**src/rtl/wb_arbiter_pkg.sv**
```systemverilog
// -----------------------------------------------------------------------------
// wb_arbiter_pkg
//   Shared constants and types for the register-file write-back arbiter.
//   MAX_REQ : largest number of requesters the arbiter supports.
//   IDX_W   : width of a requester index / round-robin pointer.
//   grant_t : full-width (MAX_REQ) request/grant vector.
//   multi_hot() : true when two or more bits of a request vector are set.
// -----------------------------------------------------------------------------
package wb_arbiter_pkg;

    localparam int MAX_REQ = 4;
    localparam int IDX_W   = $clog2(MAX_REQ);

    typedef logic [MAX_REQ-1:0] grant_t;

    // Clearing the lowest set bit leaves something only if another bit was set.
    function automatic logic multi_hot(grant_t v);
        return (v & (v - grant_t'(1))) != '0;
    endfunction

endpackage

```
**src/rtl/wb_arbiter_rr_pick.sv**
```systemverilog
// -----------------------------------------------------------------------------
// rr_pick
//   Purely combinational round-robin selector. Searches valid_i starting at
//   ptr_i, wrapping past NREQ-1 back to 0, and returns the first hit.
//   Ports:
//     valid_i [NREQ-1:0]  request vector (already gated by the caller)
//     ptr_i   [IDX_W-1:0] requester with highest priority this cycle
//     grant_o [NREQ-1:0]  one-hot grant, all-zero when nothing is valid
//     idx_o   [IDX_W-1:0] index of the granted requester (0 when none)
//     any_o               a grant was issued
// -----------------------------------------------------------------------------
module rr_pick
    import wb_arbiter_pkg::*;
#(
    parameter int NREQ = 3
) (
    input  logic [NREQ-1:0]  valid_i,
    input  logic [IDX_W-1:0] ptr_i,
    output logic [NREQ-1:0]  grant_o,
    output logic [IDX_W-1:0] idx_o,
    output logic             any_o
);

    int               c;
    logic [IDX_W-1:0] sel;

    // Walk the ring from farthest to nearest so the nearest valid requester
    // is the last one written and therefore wins.
    always_comb begin
        grant_o = '0;
        idx_o   = '0;
        any_o   = 1'b0;
        c       = 0;
        sel     = '0;
        for (int k = NREQ - 1; k >= 0; k--) begin
            c = int'(ptr_i) + k;
            if (c >= NREQ) begin
                c = c - NREQ;
            end
            sel = IDX_W'(c);
            if (valid_i[sel]) begin
                grant_o      = '0;
                grant_o[sel] = 1'b1;
                idx_o        = sel;
                any_o        = 1'b1;
            end
        end
    end

endmodule

```
**src/rtl/wb_arbiter.sv**
```systemverilog
// -----------------------------------------------------------------------------
// wb_arbiter
//   Round-robin arbiter sharing the register-file write port among NREQ
//   write-back requesters. At most one write is accepted per cycle and is
//   presented to the register bank one cycle later as a registered command.
//
//   Handshake: a requester raises req_valid[i] with stable req_addr/req_data
//   and keeps them until it sees req_ready[i]; the transfer happens in the
//   cycle where valid && ready. req_ready is one-hot or zero, never depends on
//   addr/data, and is zero while hold or rst is high.
//
//   Ports:
//     clk, rst        clock, synchronous active-high reset
//     hold            register bank busy; no grant while high
//     req_valid/addr/data  packed per-requester write requests
//     req_ready       one-hot grant
//     wr_en/addr/data registered write command to the register bank
//     conflict_count  (only with WB_ARB_STATS_EN) saturating count of
//                     unheld cycles with two or more requests pending
//
//   Build option: define WB_ARB_STATS_EN to add conflict_count.
// -----------------------------------------------------------------------------
module wb_arbiter
    import wb_arbiter_pkg::*;
#(
    parameter int N    = 32,
    parameter int AW   = 4,
    parameter int NREQ = 3
) (
    input  logic               clk,
    input  logic               rst,
    input  logic               hold,
    input  logic [NREQ-1:0]    req_valid,
    input  logic [NREQ*AW-1:0] req_addr,
    input  logic [NREQ*N-1:0]  req_data,
    output logic [NREQ-1:0]    req_ready,
    output logic               wr_en,
    output logic [AW-1:0]      wr_addr,
    output logic [N-1:0]       wr_data
`ifdef WB_ARB_STATS_EN
    ,
    output logic [15:0]        conflict_count
`endif
);

    logic [NREQ-1:0]  valid_gated;
    logic [NREQ-1:0]  grant;
    logic [IDX_W-1:0] gidx;
    logic             any_grant;

    logic [IDX_W-1:0] ptr_q, ptr_d;
    logic             wr_en_q, wr_en_d;
    logic [AW-1:0]    wr_addr_q, wr_addr_d;
    logic [N-1:0]     wr_data_q, wr_data_d;

    // Masking the requests up front keeps the selector free of hold/rst.
    assign valid_gated = (hold || rst) ? '0 : req_valid;

    rr_pick #(
        .NREQ (NREQ)
    ) u_pick (
        .valid_i (valid_gated),
        .ptr_i   (ptr_q),
        .grant_o (grant),
        .idx_o   (gidx),
        .any_o   (any_grant)
    );

    assign req_ready = grant;

    always_comb begin
        ptr_d     = ptr_q;
        wr_en_d   = any_grant;
        wr_addr_d = wr_addr_q;
        wr_data_d = wr_data_q;
        if (any_grant) begin
            ptr_d     = (gidx == IDX_W'(NREQ - 1)) ? '0 : gidx + IDX_W'(1);
            wr_addr_d = req_addr[gidx*AW +: AW];
            wr_data_d = req_data[gidx*N +: N];
        end
    end

    always_ff @(posedge clk) begin
        if (rst) begin
            ptr_q     <= '0;
            wr_en_q   <= 1'b0;
            wr_addr_q <= '0;
            wr_data_q <= '0;
        end else begin
            ptr_q     <= ptr_d;
            wr_en_q   <= wr_en_d;
            wr_addr_q <= wr_addr_d;
            wr_data_q <= wr_data_d;
        end
    end

    assign wr_en   = wr_en_q;
    assign wr_addr = wr_addr_q;
    assign wr_data = wr_data_q;

`ifdef WB_ARB_STATS_EN
    logic [15:0] conflict_cnt_q, conflict_cnt_d;

    // Counts contention on the raw request vector, not on grants.
    always_comb begin
        conflict_cnt_d = conflict_cnt_q;
        if (!hold && multi_hot(grant_t'(req_valid)) && (conflict_cnt_q != 16'hFFFF)) begin
            conflict_cnt_d = conflict_cnt_q + 16'd1;
        end
    end

    always_ff @(posedge clk) begin
        if (rst) begin
            conflict_cnt_q <= '0;
        end else begin
            conflict_cnt_q <= conflict_cnt_d;
        end
    end

    assign conflict_count = conflict_cnt_q;
`endif

endmodule

```
**config.mk**
```make
export PLATFORM = asap7
export DESIGN_NAME = wb_arbiter
export DESIGN_NICKNAME = d
export VERILOG_FILES = /design/src/rtl/wb_arbiter_pkg.sv /design/src/rtl/wb_arbiter_rr_pick.sv /design/src/rtl/wb_arbiter.sv
export SDC_FILE = /design/constraint.sdc
export NUM_CORES = 1
export LEC_CHECK = 0
export BUFFER_PORTS_ARGS = -buffer_cell BUFx2_ASAP7_75t_R
export CORE_MARGIN = 2
export CORE_UTILIZATION = 47
export CORNER = BC
export DETAILED_ROUTE_END_ITERATION = 10
export PLACE_DENSITY = 0.91
export SYNTH_ARGS = -nofsm -noshare
export SYNTH_HDL_FRONTEND = slang
export SYNTH_SLANG_ARGS = --single-unit
```
**constraint.sdc**
```tcl
# times in ps, capacitances in fF
create_clock -name clk -period 200 [get_ports clk]
set_input_delay 10 -clock clk [delete_from_list [all_inputs] [get_ports clk]]
set_output_delay 10 -clock clk [all_outputs]
set_load 1 [all_outputs]
```
# After elaboration in Yosys (flattened, before gate mapping)

Cells that the tools add are included.

Output and inout port bits: 40
Latch bits: 0
Memories kept: 0
Bits in registers: 39
Memory bits (writable): 0
ROM bits: 0

Multipliers: 0
Bitwise gates (word level): 0
Multiplexer cells: 26
Div/mod/pow operators: 0
Shifts and indexed selects: 2
Reductions and logical operators: 4
Order comparisons: 9
Add/sub/neg operators: 6
Eq/ne operators: 1

Operators by type and width:

| operator                                                   | count |
|---|---|
| variable part select 96 x 8 -> 32 bit                      | 1 |
| two-way mux 2 bit                                          | 7 |
| two-way mux 3 bit                                          | 4 |
| variable part select 12 x 5 -> 4 bit                       | 1 |
| less-than comparator 2 x 3 -> 1 bit, second input constant | 3 |
| two-way mux 1 bit                                          | 9 |
| binary-select mux 1 bit (select 2 bit)                     | 3 |
| demux 1 bit (select 2 bit)                                 | 3 |
| >= comparator 2 x 1 -> 1 bit, second input constant        | 3 |
| >= comparator 3 x 2 -> 1 bit, second input constant        | 2 |
| subtractor 2 x 1 -> 2 bit, second input constant           | 2 |
| adder 2 x 1 -> 3 bit, second input constant                | 1 |
| adder 2 x 2 -> 3 bit, second input constant                | 1 |
| logical AND 1 bit                                          | 3 |
| adder 2 x 1 -> 2 bit, second input constant                | 1 |
| == test 2 bit, second input constant                       | 1 |
| >= comparator 2 bit, second input constant                 | 1 |
| subtractor 2 bit, second input constant                    | 1 |
| logical OR 1 bit                                           | 1 |

# Longest topological paths before layout

Gate-level depths: netlist (run 1).

Depth after elaboration: 10
Mapped depth: 8

# Modules after synthesis

Synthesis (run 1) repeated with hierarchy kept, for this count alone.

Cell total of the unflattened synthesis: 291
Area total of the unflattened synthesis: 35.750 sq um

By module, submodules not included:

| module     | cells an instance | times used | area each (sq um) |
|---|---|---|---|
| wb_arbiter | 276               | 1          | 34.321 |
| rr_pick    | 15                | 1          | 1.429 |

# Worst setup path after synthesis (run 1)

OpenSTA, ideal clock, no wires.

Path kind: reg2reg
Start: register ptr_q[0]
End: register wr_data_q[31], in the netlist wr_data[31]
Setup time: 13.4 ps
Cell stages (with the launch flop): 8
Setup slack: 19.5 ps
Data arrival time: 167.2 ps
Path buffers: 2
Required time: 186.6 ps
Cell sequence: DFFHQNx1 INVx1 OA22x2 AOI21x1 BUFx3 BUFx2 AOI22x1 OAI22x1

Longest elaborated chain between the ends: 9
Elaborated cells on any way between the ends: 24
Classes of those cells: 5 x add/sub; 3 x order compare; 1 x shift; 15 x mux

RTL lines:

| what                                                                             | line                                               | RTL |
|---|---|---|
| start: declaration                                                               | wb_arbiter.sv:51                                   | `logic [IDX_W-1:0] ptr_q, ptr_d;` |
| start signal: assignment                                                         | wb_arbiter.sv:90                                   | `ptr_q <= ptr_d;` |
| adder 2 x 2 -> 3 bit                                                             | wb_arbiter_rr_pick.sv:36                           | `c = int'(ptr_i) + k;` |
| >= comparator 3 x 2 -> 1 bit / subtractor 2 x 1 -> 2 bit (equally long branches) | wb_arbiter_rr_pick.sv:37, wb_arbiter_rr_pick.sv:38 |  |
| two-way mux 2 bit                                                                | wb_arbiter_rr_pick.sv:37                           | `if (c >= NREQ) begin` |
| binary-select mux 1 bit (select 2 bit)                                           | wb_arbiter_rr_pick.sv:41                           | `if (valid_i[sel]) begin` |
| two-way mux 1 bit (implied by the code)                                          | wb_arbiter_rr_pick.sv:41                           |  |
| two-way mux 2 bit (3 in series)                                                  | wb_arbiter_rr_pick.sv:41                           |  |
| variable part select 96 x 8 -> 32 bit                                            | wb_arbiter.sv:79                                   | `wr_data_d = req_data[gidx*N +: N];` |
| end signal: assignment                                                           | wb_arbiter.sv:93                                   | `wr_data_q <= wr_data_d;` |
| end: declaration                                                                 | wb_arbiter.sv:54                                   | `logic [N-1:0] wr_data_q, wr_data_d;` |

Several ways; a longest one is shown, not always the timed one. The select of a mux whose other input is x is not followed.
A chain may end at the register's enable or synchronous reset.

# Final worst setup path (run 1)

Start: register ptr_q[0]
End: register wr_addr_q[3], in the netlist wr_addr[3]

Longest elaborated chain between the ends: 9
Elaborated cells on any way between the ends: 24
Classes of those cells: 5 x add/sub; 3 x order compare; 1 x shift; 15 x mux

RTL lines:

| what                                                                             | line                                               | RTL |
|---|---|---|
| adder 2 x 2 -> 3 bit                                                             | wb_arbiter_rr_pick.sv:36                           |  |
| >= comparator 3 x 2 -> 1 bit / subtractor 2 x 1 -> 2 bit (equally long branches) | wb_arbiter_rr_pick.sv:37, wb_arbiter_rr_pick.sv:38 |  |
| two-way mux 2 bit                                                                | wb_arbiter_rr_pick.sv:37                           |  |
| binary-select mux 1 bit (select 2 bit)                                           | wb_arbiter_rr_pick.sv:41                           |  |
| two-way mux 1 bit (implied by the code)                                          | wb_arbiter_rr_pick.sv:41                           |  |
| two-way mux 2 bit (3 in series)                                                  | wb_arbiter_rr_pick.sv:41                           |  |
| variable part select 12 x 5 -> 4 bit                                             | wb_arbiter.sv:78                                   | `wr_addr_d = req_addr[gidx*AW +: AW];` |
| end signal: assignment                                                           | wb_arbiter.sv:92                                   | `wr_addr_q <= wr_addr_d;` |
| end: declaration                                                                 | wb_arbiter.sv:53                                   | `logic [AW-1:0] wr_addr_q, wr_addr_d;` |

Several ways; a longest one is shown, not always the timed one. The select of a mux whose other input is x is not followed.

==> results.txt, run 1 <==
peak fanout along the critical path - 20
worst r2r path cells - 8
count leader, synth - INVx1
max_cap viols - 0
CTS H-tree depth - 2
Placement Setup Slack - 23.7 ps
vias per cell - 6.74
Slew HR - 0.729
setup TNS - -0.667 ps
worst slew pin tran - 86.8 ps
GPL Wtd Cong - 0.560
Layout Area Growth over Synthesis - 70.0%
VDD IR max - 0.00542 V
Reg-to-Reg End - wr_addr[3]
HP Class - input pin to flop
gr ovfl total - 0
post-synth top area cell - DFFHQNx1
Peak Freq - 4980 MHz
count of different cell masters after synthesis - 21
syn avg cell area - 0.130 sq um
hold_sp - req_data[57]
CTS tree - built
failing checks - setup timing
height of the die - 12.8 um
ys async rst share - 0
Buf/Inv on CP - 3
Total GRT Usage - 0.101
Synthesized Nets - 392
largest net degree at the start of global routing - 25
Worst Hold Path EP - wr_data[25]
status - finished with violations
root buf cell - BUFx2
clk sinks - 39
Max clock buf depth - 2
Worst path max stage delay - 49 ps
Final Hold Fails - 0
internal reg-to-reg setup slack - -0.7 ps
Chip Width - 12.8 um
I/O Pins - 154
vias in the first global route - 3895
M2 WL - 428 um
hold depth - 5
cell-internal power - 553 uW
CP Launch Type - flop
M3 routed WL - 797 um
Period minus WS final - 201 ps
antenna-violating nets left - 0
Slowest-stage cell, CP - DFFHQNx1
Seq/Total Area, Yosys - 0.315
total CTS buffers - 5
CP Data Required Time - 245 ps
skew final - 3.75 ps
endpoint type of the worst setup path - flop
WP depth - 8
critical path type - flop to flop
Pwr Density - 13300 nW/um^2
Row Count - 31
Worst-path clk slew - 35 ps
first-pass GRT wire length - 2090 um
worst-path cell chain - AOI21x1, OR4x1, BUFx3, BUFx3, AND3x1, AOI21x1, OAI22x1, BUFx2
n_diodes - 0
post-synthesis cell count - 278
top-area cell type share of the netlist area - 0.315
Nets - 703
highest metal used - M5
Comb power frac - 0.367
Via Count - 4396
I/O Buffers - 153
setup ws final - -0.667 ps
Switch Pwr - 266 uW
total length of routed wires - 1600 um
Critical Path AT - 246 ps
Sw Ratio - 0.325
# fillers - 276
delay-heaviest family, CP - buffers and inverters
Reg power frac - 0.400
die area - 163 sq um
Pleak - 39.2 nW
clock latency on the worst-skew pair - 40 ps
Seq cells post-synth - 39
Setup violations, final - 1
share of layout cells above drive strength 1 - 0.597
top_reg_cell synth - DFFHQNx1
dpl hpwl - 943 um
clock network power share - 0.234
Starting Density - 0.496
top cells by area, synth - DFFHQNx1 (31%), AOI22x1 (15%), OAI22x1 (15%)
r2r startpoint - ptr_q[0]
Std-Cell Core Area - 72.8 sq um
DRC viols - 0
WL per Instance - 2.45 um
synth warn - 1
Max Slew Vio Count - 0
Pre-antenna DRT Iters - 4
period utilization - 1.00
Syn Std Cell Area - 36.1 sq um
most common library cells after synthesis - INVx1 (43), DFFHQNx1 (39), AOI21x1 (38)
1st-iter DRT viols - 86
WL M4 - 224 um
## state kept, by name (all words and copies together), names as in the netlist
register / count
wr_data: 32
wr_en: 1
wr_addr: 4
ptr_q: 2
## power groups by stage
stage	Sequential, mW	Clock, mW	Combinational (mW)
after CTS	0.326	0.186	0.266
final	0.327	0.191	0.300
after global placement	0.338	0	0.214
after global routing	0.328	0.195	0.310
after detailed placement	0.338	0	0.217
after floorplan	0.337	0	0.129
## worst min-delay path, cell delays in order
cell and delay, ps:
BUFx2 11, AND3x1 11, AOI21x1 7, OAI22x1 6
BUFx2 13
## placed cells by master (no fill, tap or decap), types with 2 or more instances in the layout
| cell type | n |
|---|---|
| AND2x2 | 4 |
| OA21x2 | 3 |
| AOI22x1 | 36 |
| AOI21x1 | 38 |
| AO21x1 | 3 |
| INVx1 | 42 |
| AND3x1 | 37 |
| INVx3 | 2 |
| OAI22x1 | 36 |
| NAND2x1 | 3 |
| BUFx2 | 305 |
| BUFx4 | 2 |
| DFFHQNx1 | 39 |
| BUFx6f | 3 |
| BUFx3 | 25 |
## how the worst max path moves through the flow
stage / start / to / slack [ps]
global placement: ptr_q[0] / wr_data[7] / 27
CTS: ptr_q[0] / req_ready[1] / 0.8
floorplan: ptr_q[0] / wr_data[31] / 19
detailed placement: ptr_q[0] / wr_data[15] / 24
finish: ptr_q[0] / wr_addr[3] / -0.7
global route: ptr_q[0] / req_ready[1] / -2
## cells by family (layout without fill, tap and decap cells)
family,Yosys count,after routing,share of synthesized area
and+or+nand+nor,49,49,0.122
buffers and inverters,71,383,0.121
DFF,39,39,0.315
AOI/OAI and AO/OA,119,119,0.442
## timing repair
action	CTS	global route
gates cloned	2	0
hold endpoints to repair	36	36
setup buffers	2	13
hold buffers	102	46
pin swaps	1	3
endpoints found under the setup margin	2	7
gates resized for setup	3	3
## stage by stage
stage / cell area [sq um] / util / hold slack (ps) / total power [mW] / instances
2_1_floorplan: 36.1 / - / 11.7 / 0.466 / 278
3_3_place_gp: 48.1 / 0.661 / 25.0 / 0.552 / 479
5_1_grt: 61.4 / 0.844 / 0.345 / 0.833 / 652
4_1_cts: 56.9 / 0.782 / -19.2 / 0.778 / 593
3_5_place_dp: 48.1 / 0.661 / 25.3 / 0.555 / 479
6_report: 61.4 / 0.844 / 0.283 / 0.818 / 652
## per-layer routing
metal / global-route usage / vias to the layer above
M1: - / 1619
M2: 0.190 / 2234
M3: 0.203 / 428
M4: 0.0427 / 115
M5: 0.0591 / 0
M6: 0 / 0
M7: 0 / -
## layout make-up
type | count | area (sq um) | share of cell area
Inverter | 43 | 1.91 | 0.0311
Sequential cell | 39 | 11.4 | 0.185
Clock inverter | 2 | 0.175 | 0.00285
Multi-Input combinational cell | 168 | 20.4 | 0.332
Tap cell | 62 | 1.81 | 0.0294
Timing Repair Buffer | 332 | 25.2 | 0.410
Clock buffer | 6 | 0.598 | 0.00973
Note: power is estimated with default switching activity, not from simulation.
==> inputs of run 2 (changes only) <==
BUFFER_PORTS_ARGS = -buffer_cell BUFx3_ASAP7_75t_R   (was -buffer_cell BUFx2_ASAP7_75t_R)
MAX_ROUTING_LAYER = M5   (was default)
==> results.txt, run 2 (synthesis gave the netlist of run 1 again) <==
status - finished with violations (unchanged)
failing checks - setup timing (unchanged)
Max clock buf depth - 2 (unchanged)
total length of routed wires - 1750 um (was 1600 um)
clk sinks - 39 (unchanged)
vias per cell - 6.93 (was 6.74)
I/O Buffers - 153 (unchanged)
most frequent cells in the layout - BUFx2 (179), BUFx3 (171), INVx1 (43) (was BUFx2 (305), INVx1 (42), DFFHQNx1 (39))
share of layout cells above drive strength 1 - 0.609 (was 0.597)
Worst-path clk slew - 27 ps (was 35 ps)
Placement Setup Slack - 15.5 ps (was 23.7 ps)
Critical Path AT - 241 ps (was 246 ps)
HP Class - input pin to flop (unchanged)
die area - 163 sq um (unchanged)
dpl hpwl - 951 um (was 943 um)
gr ovfl total - 0 (unchanged)
largest net degree at the start of global routing - 29 (was 25)
Starting Density - 0.496 (unchanged)
max_cap viols - 0 (unchanged)
Period minus WS final - 200 ps (was 201 ps)
Final Cell Area - 65.2 sq um (was 61.4 sq um)
I/O Pins - 154 (unchanged)
peak fanout along the critical path - 28 (was 20)
height of the die - 12.8 um (unchanged)
n_diodes - 0 (unchanged)
WL per Instance - 2.59 um (was 2.45 um)
1st-iter DRT viols - 126 (was 86)
Chip Width - 12.8 um (unchanged)
CTS H-tree depth - 2 (unchanged)
RSZ-0062 raised after global routing - true
setup ws final - -0.229 ps (was -0.667 ps)
M2 WL - 477 um (was 428 um)
period utilization - 1.00 (about the same)
clock latency on the worst-skew pair - 39 ps (was 40 ps)
Peak Freq - 4990 MHz (was 4980 MHz)
WL M4 - 239 um (was 224 um)
CP dominant cell by count - AOI21x1
root buf cell - BUFx2 (unchanged)
VDD IR max - 0.00431 V (was 0.00542 V)
GPL Wtd Cong - 0.601 (was 0.560)
multi-input logic area - 20.4 sq um (unchanged)
commonest non-fill, non-tap cell in the layout - BUFx2 (unchanged)
first-pass GRT wire length - 2060 um (was 2090 um)
post-layout util - 0.896 (was 0.844)
worst slew pin tran - 67.8 ps (was 86.8 ps)
Max Slew Vio Count - 0 (unchanged)
Total GRT Usage - 0.130 (was 0.101)
CP Launch Type - flop (unchanged)
DRC viols - 0 (unchanged)
Via Count - 4671 (was 4396)
final hold slack - 1.67 ps (was 0.283 ps)
Pwr Density - 12800 nW/um^2 (was 13300 nW/um^2)
total CTS buffers - 5 (unchanged)
register area - 11.4 sq um (unchanged)
Worst path max stage delay - 48 ps (was 49 ps)
Layout Area Growth over Synthesis - 80.5% (was 70.0%)
Row Count - 31 (unchanged)
Final Hold Fails - 0 (unchanged)
Buf/Inv on CP - 3 (unchanged)
critical path type - flop to flop (unchanged)
endpoint type of the worst setup path - flop (unchanged)
antenna-violating nets left - 0 (unchanged)
Pre-antenna DRT Iters - 4 (unchanged)
Std-Cell Core Area - 72.8 sq um (unchanged)
CP Data Required Time - 241 ps (was 245 ps)
Slowest-stage cell, CP - DFFHQNx1 (unchanged)
# fillers - 235 (was 276)
max reg flops - 32 (unchanged)
CTS tree - built (unchanged)
Setup violations, final - 1 (unchanged)
Pleak - 43.4 nW (was 39.2 nW)
M3 routed WL - 874 um (was 797 um)
worst-path cell chain - AOI21x1, OR4x1, BUFx3, BUFx4f, AND3x1, AOI21x1, OAI22x1, BUFx2 (was AOI21x1, OR4x1, BUFx3, BUFx3, AND3x1, AOI21x1, OAI22x1, BUFx2)
setup TNS - -0.229 ps (was -0.667 ps)
skew final - 2.75 ps (was 3.75 ps)
Nets - 725 (was 703)
vias in the first global route - 3962 (was 3895)
placed inst area - 50.5 sq um (was 48.1 sq um)
delay-heaviest family, CP - simple AND/OR/NAND/NOR gates (was buffers and inverters)
Slew HR - 0.788 (was 0.729)
## run 2: worst paths after layout
| check | startpoint | endpoint | slack [ps] | cells after the start |
|---|---|---|---|---|
| setup / recovery | ptr_q[0] | wr_data[19] | -0.2 | 8 |
| hold / removal | req_data[43] | wr_data[11] | 2 | 5 |
| setup reg to reg | ptr_q[0] | wr_data[19] | -0.2 | 8 |
| hold reg to reg | wr_data[18] | wr_data[18] | 49 | 3 |
## run 2: worst min-delay path: cells and delay by family
family	cells	cell delay [ps]
buffers and inverters	2	22
AO/OA/AOI/OAI	2	12
AND/OR/NAND/NOR	1	10
## run 2: what timing repair did
item / 4_1_cts / 5_1_grt
endpoints found under the setup margin: 2 / 8
setup buffers: 3 / 8
endpoints found under the hold margin: 36 / 33
pin swaps: 2 / 4
gates resized for setup: 3 / 3
hold buffers: 101 / 72
gates cloned: 1 / 1
## run 2: cell type report
class | count | area share
Timing Repair Buffer | 354 | 0.446
Multi-Input combinational cell | 168 | 0.313
Sequential cell | 39 | 0.174
Inverter | 43 | 0.0288
Tap cell | 62 | 0.0277
Clock buffer | 8 | 0.0103
## run 2: per-layer routing
metal | vias to the layer above | GRT usage | part of all wire
M7 | - | - | 0
M5 | 0 | 0.0527 | 0.090
M3 | 488 | 0.207 | 0.50
M6 | 0 | - | 0
M1 | 1663 | - | -
M4 | 134 | 0.0394 | 0.14
M2 | 2386 | 0.187 | 0.27
## run 2: through the flow
step	instances	power, mW
final	674	0.836
after global routing	674	0.852
after CTS	593	0.781
after detailed placement	480	0.581
after global placement	480	0.578
after floorplan	278	0.466
## run 2: where the power goes
group | internal (mW) | switching (mW)
logic | 0.188 | 0.151
clock network | 0.0643 | 0.105
registers | 0.320 | 0.00724
total | 0.572 | 0.264
==> inputs of run 3 (changes only) <==
RECOVER_POWER = 50   (was default)
==> results.txt, run 3 (synthesis gave the netlist of run 1 again) <==
status - finished, final reports clean (was finished with violations)
n_diodes - 0 (unchanged)
1st-iter DRT viols - 127 (was 126)
dpl hpwl - 951 um (unchanged)
Top Usage Layer GRT - M3 (unchanged)
Peak Freq - 5010 MHz (was 4990 MHz)
Chip Width - 12.8 um (unchanged)
total CTS buffers - 5 (unchanged)
max reg flops - 32 (unchanged)
peak fanout along the critical path - 28 (unchanged)
Nets - 725 (unchanged)
Via Count - 4741 (was 4671)
Worst path max stage delay - 48 ps (about the same)
root buf cell - BUFx2 (unchanged)
Pre-antenna DRT Iters - 4 (unchanged)
share of layout cells above drive strength 1 - 0.609 (unchanged)
vias per cell - 7.03 (was 6.93)
total power - 833 uW (was 836 uW)
Total GRT Usage - 0.130 (unchanged)
RSZ-0062 raised after global routing - true (unchanged)
clk sinks - 39 (unchanged)
Pleak - 42.9 nW (was 43.4 nW)
most frequent cells in the layout - BUFx2 (198), BUFx3 (152), INVx1 (43) (was BUFx2 (179), BUFx3 (171), INVx1 (43))
VDD IR max - 0.00431 V (about the same)
largest net degree at the start of global routing - 29 (unchanged)
HP Class - input pin to flop (unchanged)
Slew HR - 0.779 (was 0.788)
gr ovfl total - 0 (unchanged)
post-layout util - 0.892 (was 0.896)
Critical Path AT - 241 ps (about the same)
Max clock buf depth - 2 (unchanged)
CP Data Required Time - 241 ps (about the same)
commonest non-fill, non-tap cell in the layout - BUFx2 (unchanged)
Worst-path clk slew - 27 ps (about the same)
worst-path cell chain - AOI21x1, OR4x1, BUFx3, BUFx4f, AND3x1, AOI21x1, OAI22x1, BUFx2 (unchanged)
Layout Area Growth over Synthesis - 79.8% (was 80.5%)
Std-Cell Core Area - 72.8 sq um (unchanged)
Final Hold Fails - 0 (unchanged)
skew final - 2.88 ps (was 2.75 ps)
clock latency on the worst-skew pair - 39 ps (about the same)
Setup violations, final - 0 (was 1)
vias in the first global route - 3962 (unchanged)
GR Util M3 - 0.207 (unchanged)
period utilization - 0.998 (was 1.00)
Global Route M2 Usage - 0.187 (unchanged)
I/O Buffers - 153 (unchanged)
CP dominant cell by count - AOI21x1 (unchanged)
GPL Wtd Cong - 0.601 (unchanged)
height of the die - 12.8 um (unchanged)
CTS tree - built (unchanged)
critical path type - flop to flop (unchanged)
Row Count - 31 (unchanged)
Period minus WS final - 200 ps (about the same)
total length of routed wires - 1750 um (about the same)
endpoint type of the worst setup path - flop (unchanged)
CP Launch Type - flop (unchanged)
antenna-violating nets left - 0 (unchanged)
CTS H-tree depth - 2 (unchanged)
first-pass GRT wire length - 2060 um (unchanged)
DRC viols - 0 (unchanged)
worst slew pin tran - 70.6 ps (was 67.8 ps)
WL per Instance - 2.60 um (was 2.59 um)
I/O Pins - 154 (unchanged)
max_cap viols - 0 (unchanged)
GR Layer Usage M4 - 0.0394 (unchanged)
Pwr Density - 12800 nW/um^2 (about the same)
die area - 163 sq um (unchanged)
Starting Density - 0.496 (unchanged)
Slowest-stage cell, CP - DFFHQNx1 (unchanged)
Max Slew Vio Count - 0 (unchanged)
[run 3: per-layer routing]
layer | wire length (um) | up-vias
M5 | 156 | 0
M4 | 240 | 131
M7 | 0 | -
M3 | 880 | 501
M2 | 477 | 2446
M6 | 0 | 0
M1 | - | 1663
[run 3: worst paths after layout]
| check | depth (start not counted) | start | slack, ps | to |
|---|---|---|---|---|
| worst min-delay path | 5 | req_data[43] | 2 | wr_data[11] |
| worst max-delay path | 8 | ptr_q[0] | 0.4 | wr_data[19] |
| worst max register to register | 8 | ptr_q[0] | 0.4 | wr_data[19] |
| worst min register to register | 3 | wr_data[29] | 49 | wr_data[29] |
[run 3: worst max-delay path: cells and delay by family, from the launching register on]
family | cells | cell delay (ps)
simple gates | 2 | 56
buf+inv | 3 | 56
flops | 1 | 48
compound gates | 3 | 30
[run 3: power breakdown]
group          internal, mW  switching (mW)  leakage [nW]
combinational         0.184           0.151          36.1
sequential            0.320         0.00725          6.37
clock                0.0643           0.106         0.435
total                 0.569           0.264          42.9
[run 3: area by class of cell]
type / count / area, sq um
timing repair buffer: 354 / 28.8
inverter: 43 / 1.88
fill: 252 / 7.84
multi-input combinational: 168 / 20.4
sequential: 39 / 11.4
tap: 62 / 1.81
clock buffer: 8 / 0.671
[run 3: timing repair]
| item | in CTS | in global routing |
|---|---|---|
| setup buffers | 3 | 8 |
| pin swaps | 2 | 4 |
| hold buffers | 101 | 72 |
| gates resized for setup | 3 | 3 |
| cloned | 1 | 1 |
| endpoints found under the hold margin | 36 | 33 |
| endpoints found under the setup margin | 2 | 8 |
[run 3: metrics by stage]
step | setup WS (ps) | TNS, ps | hold slack, ps | instance area (sq um) | cells
2_1_floorplan | 19.5 | 0 | 11.7 | 36.1 | 278
3_3_place_gp | 19.1 | 0 | 23.8 | 50.5 | 480
3_5_place_dp | 15.5 | 0 | 24.1 | 50.5 | 480
4_1_cts | 0.352 | 0 | -18.4 | 59.1 | 593
5_1_grt | -3.55 | -10.2 | 1.55 | 64.9 | 674
6_report | 0.439 | 0 | 1.68 | 64.9 | 674
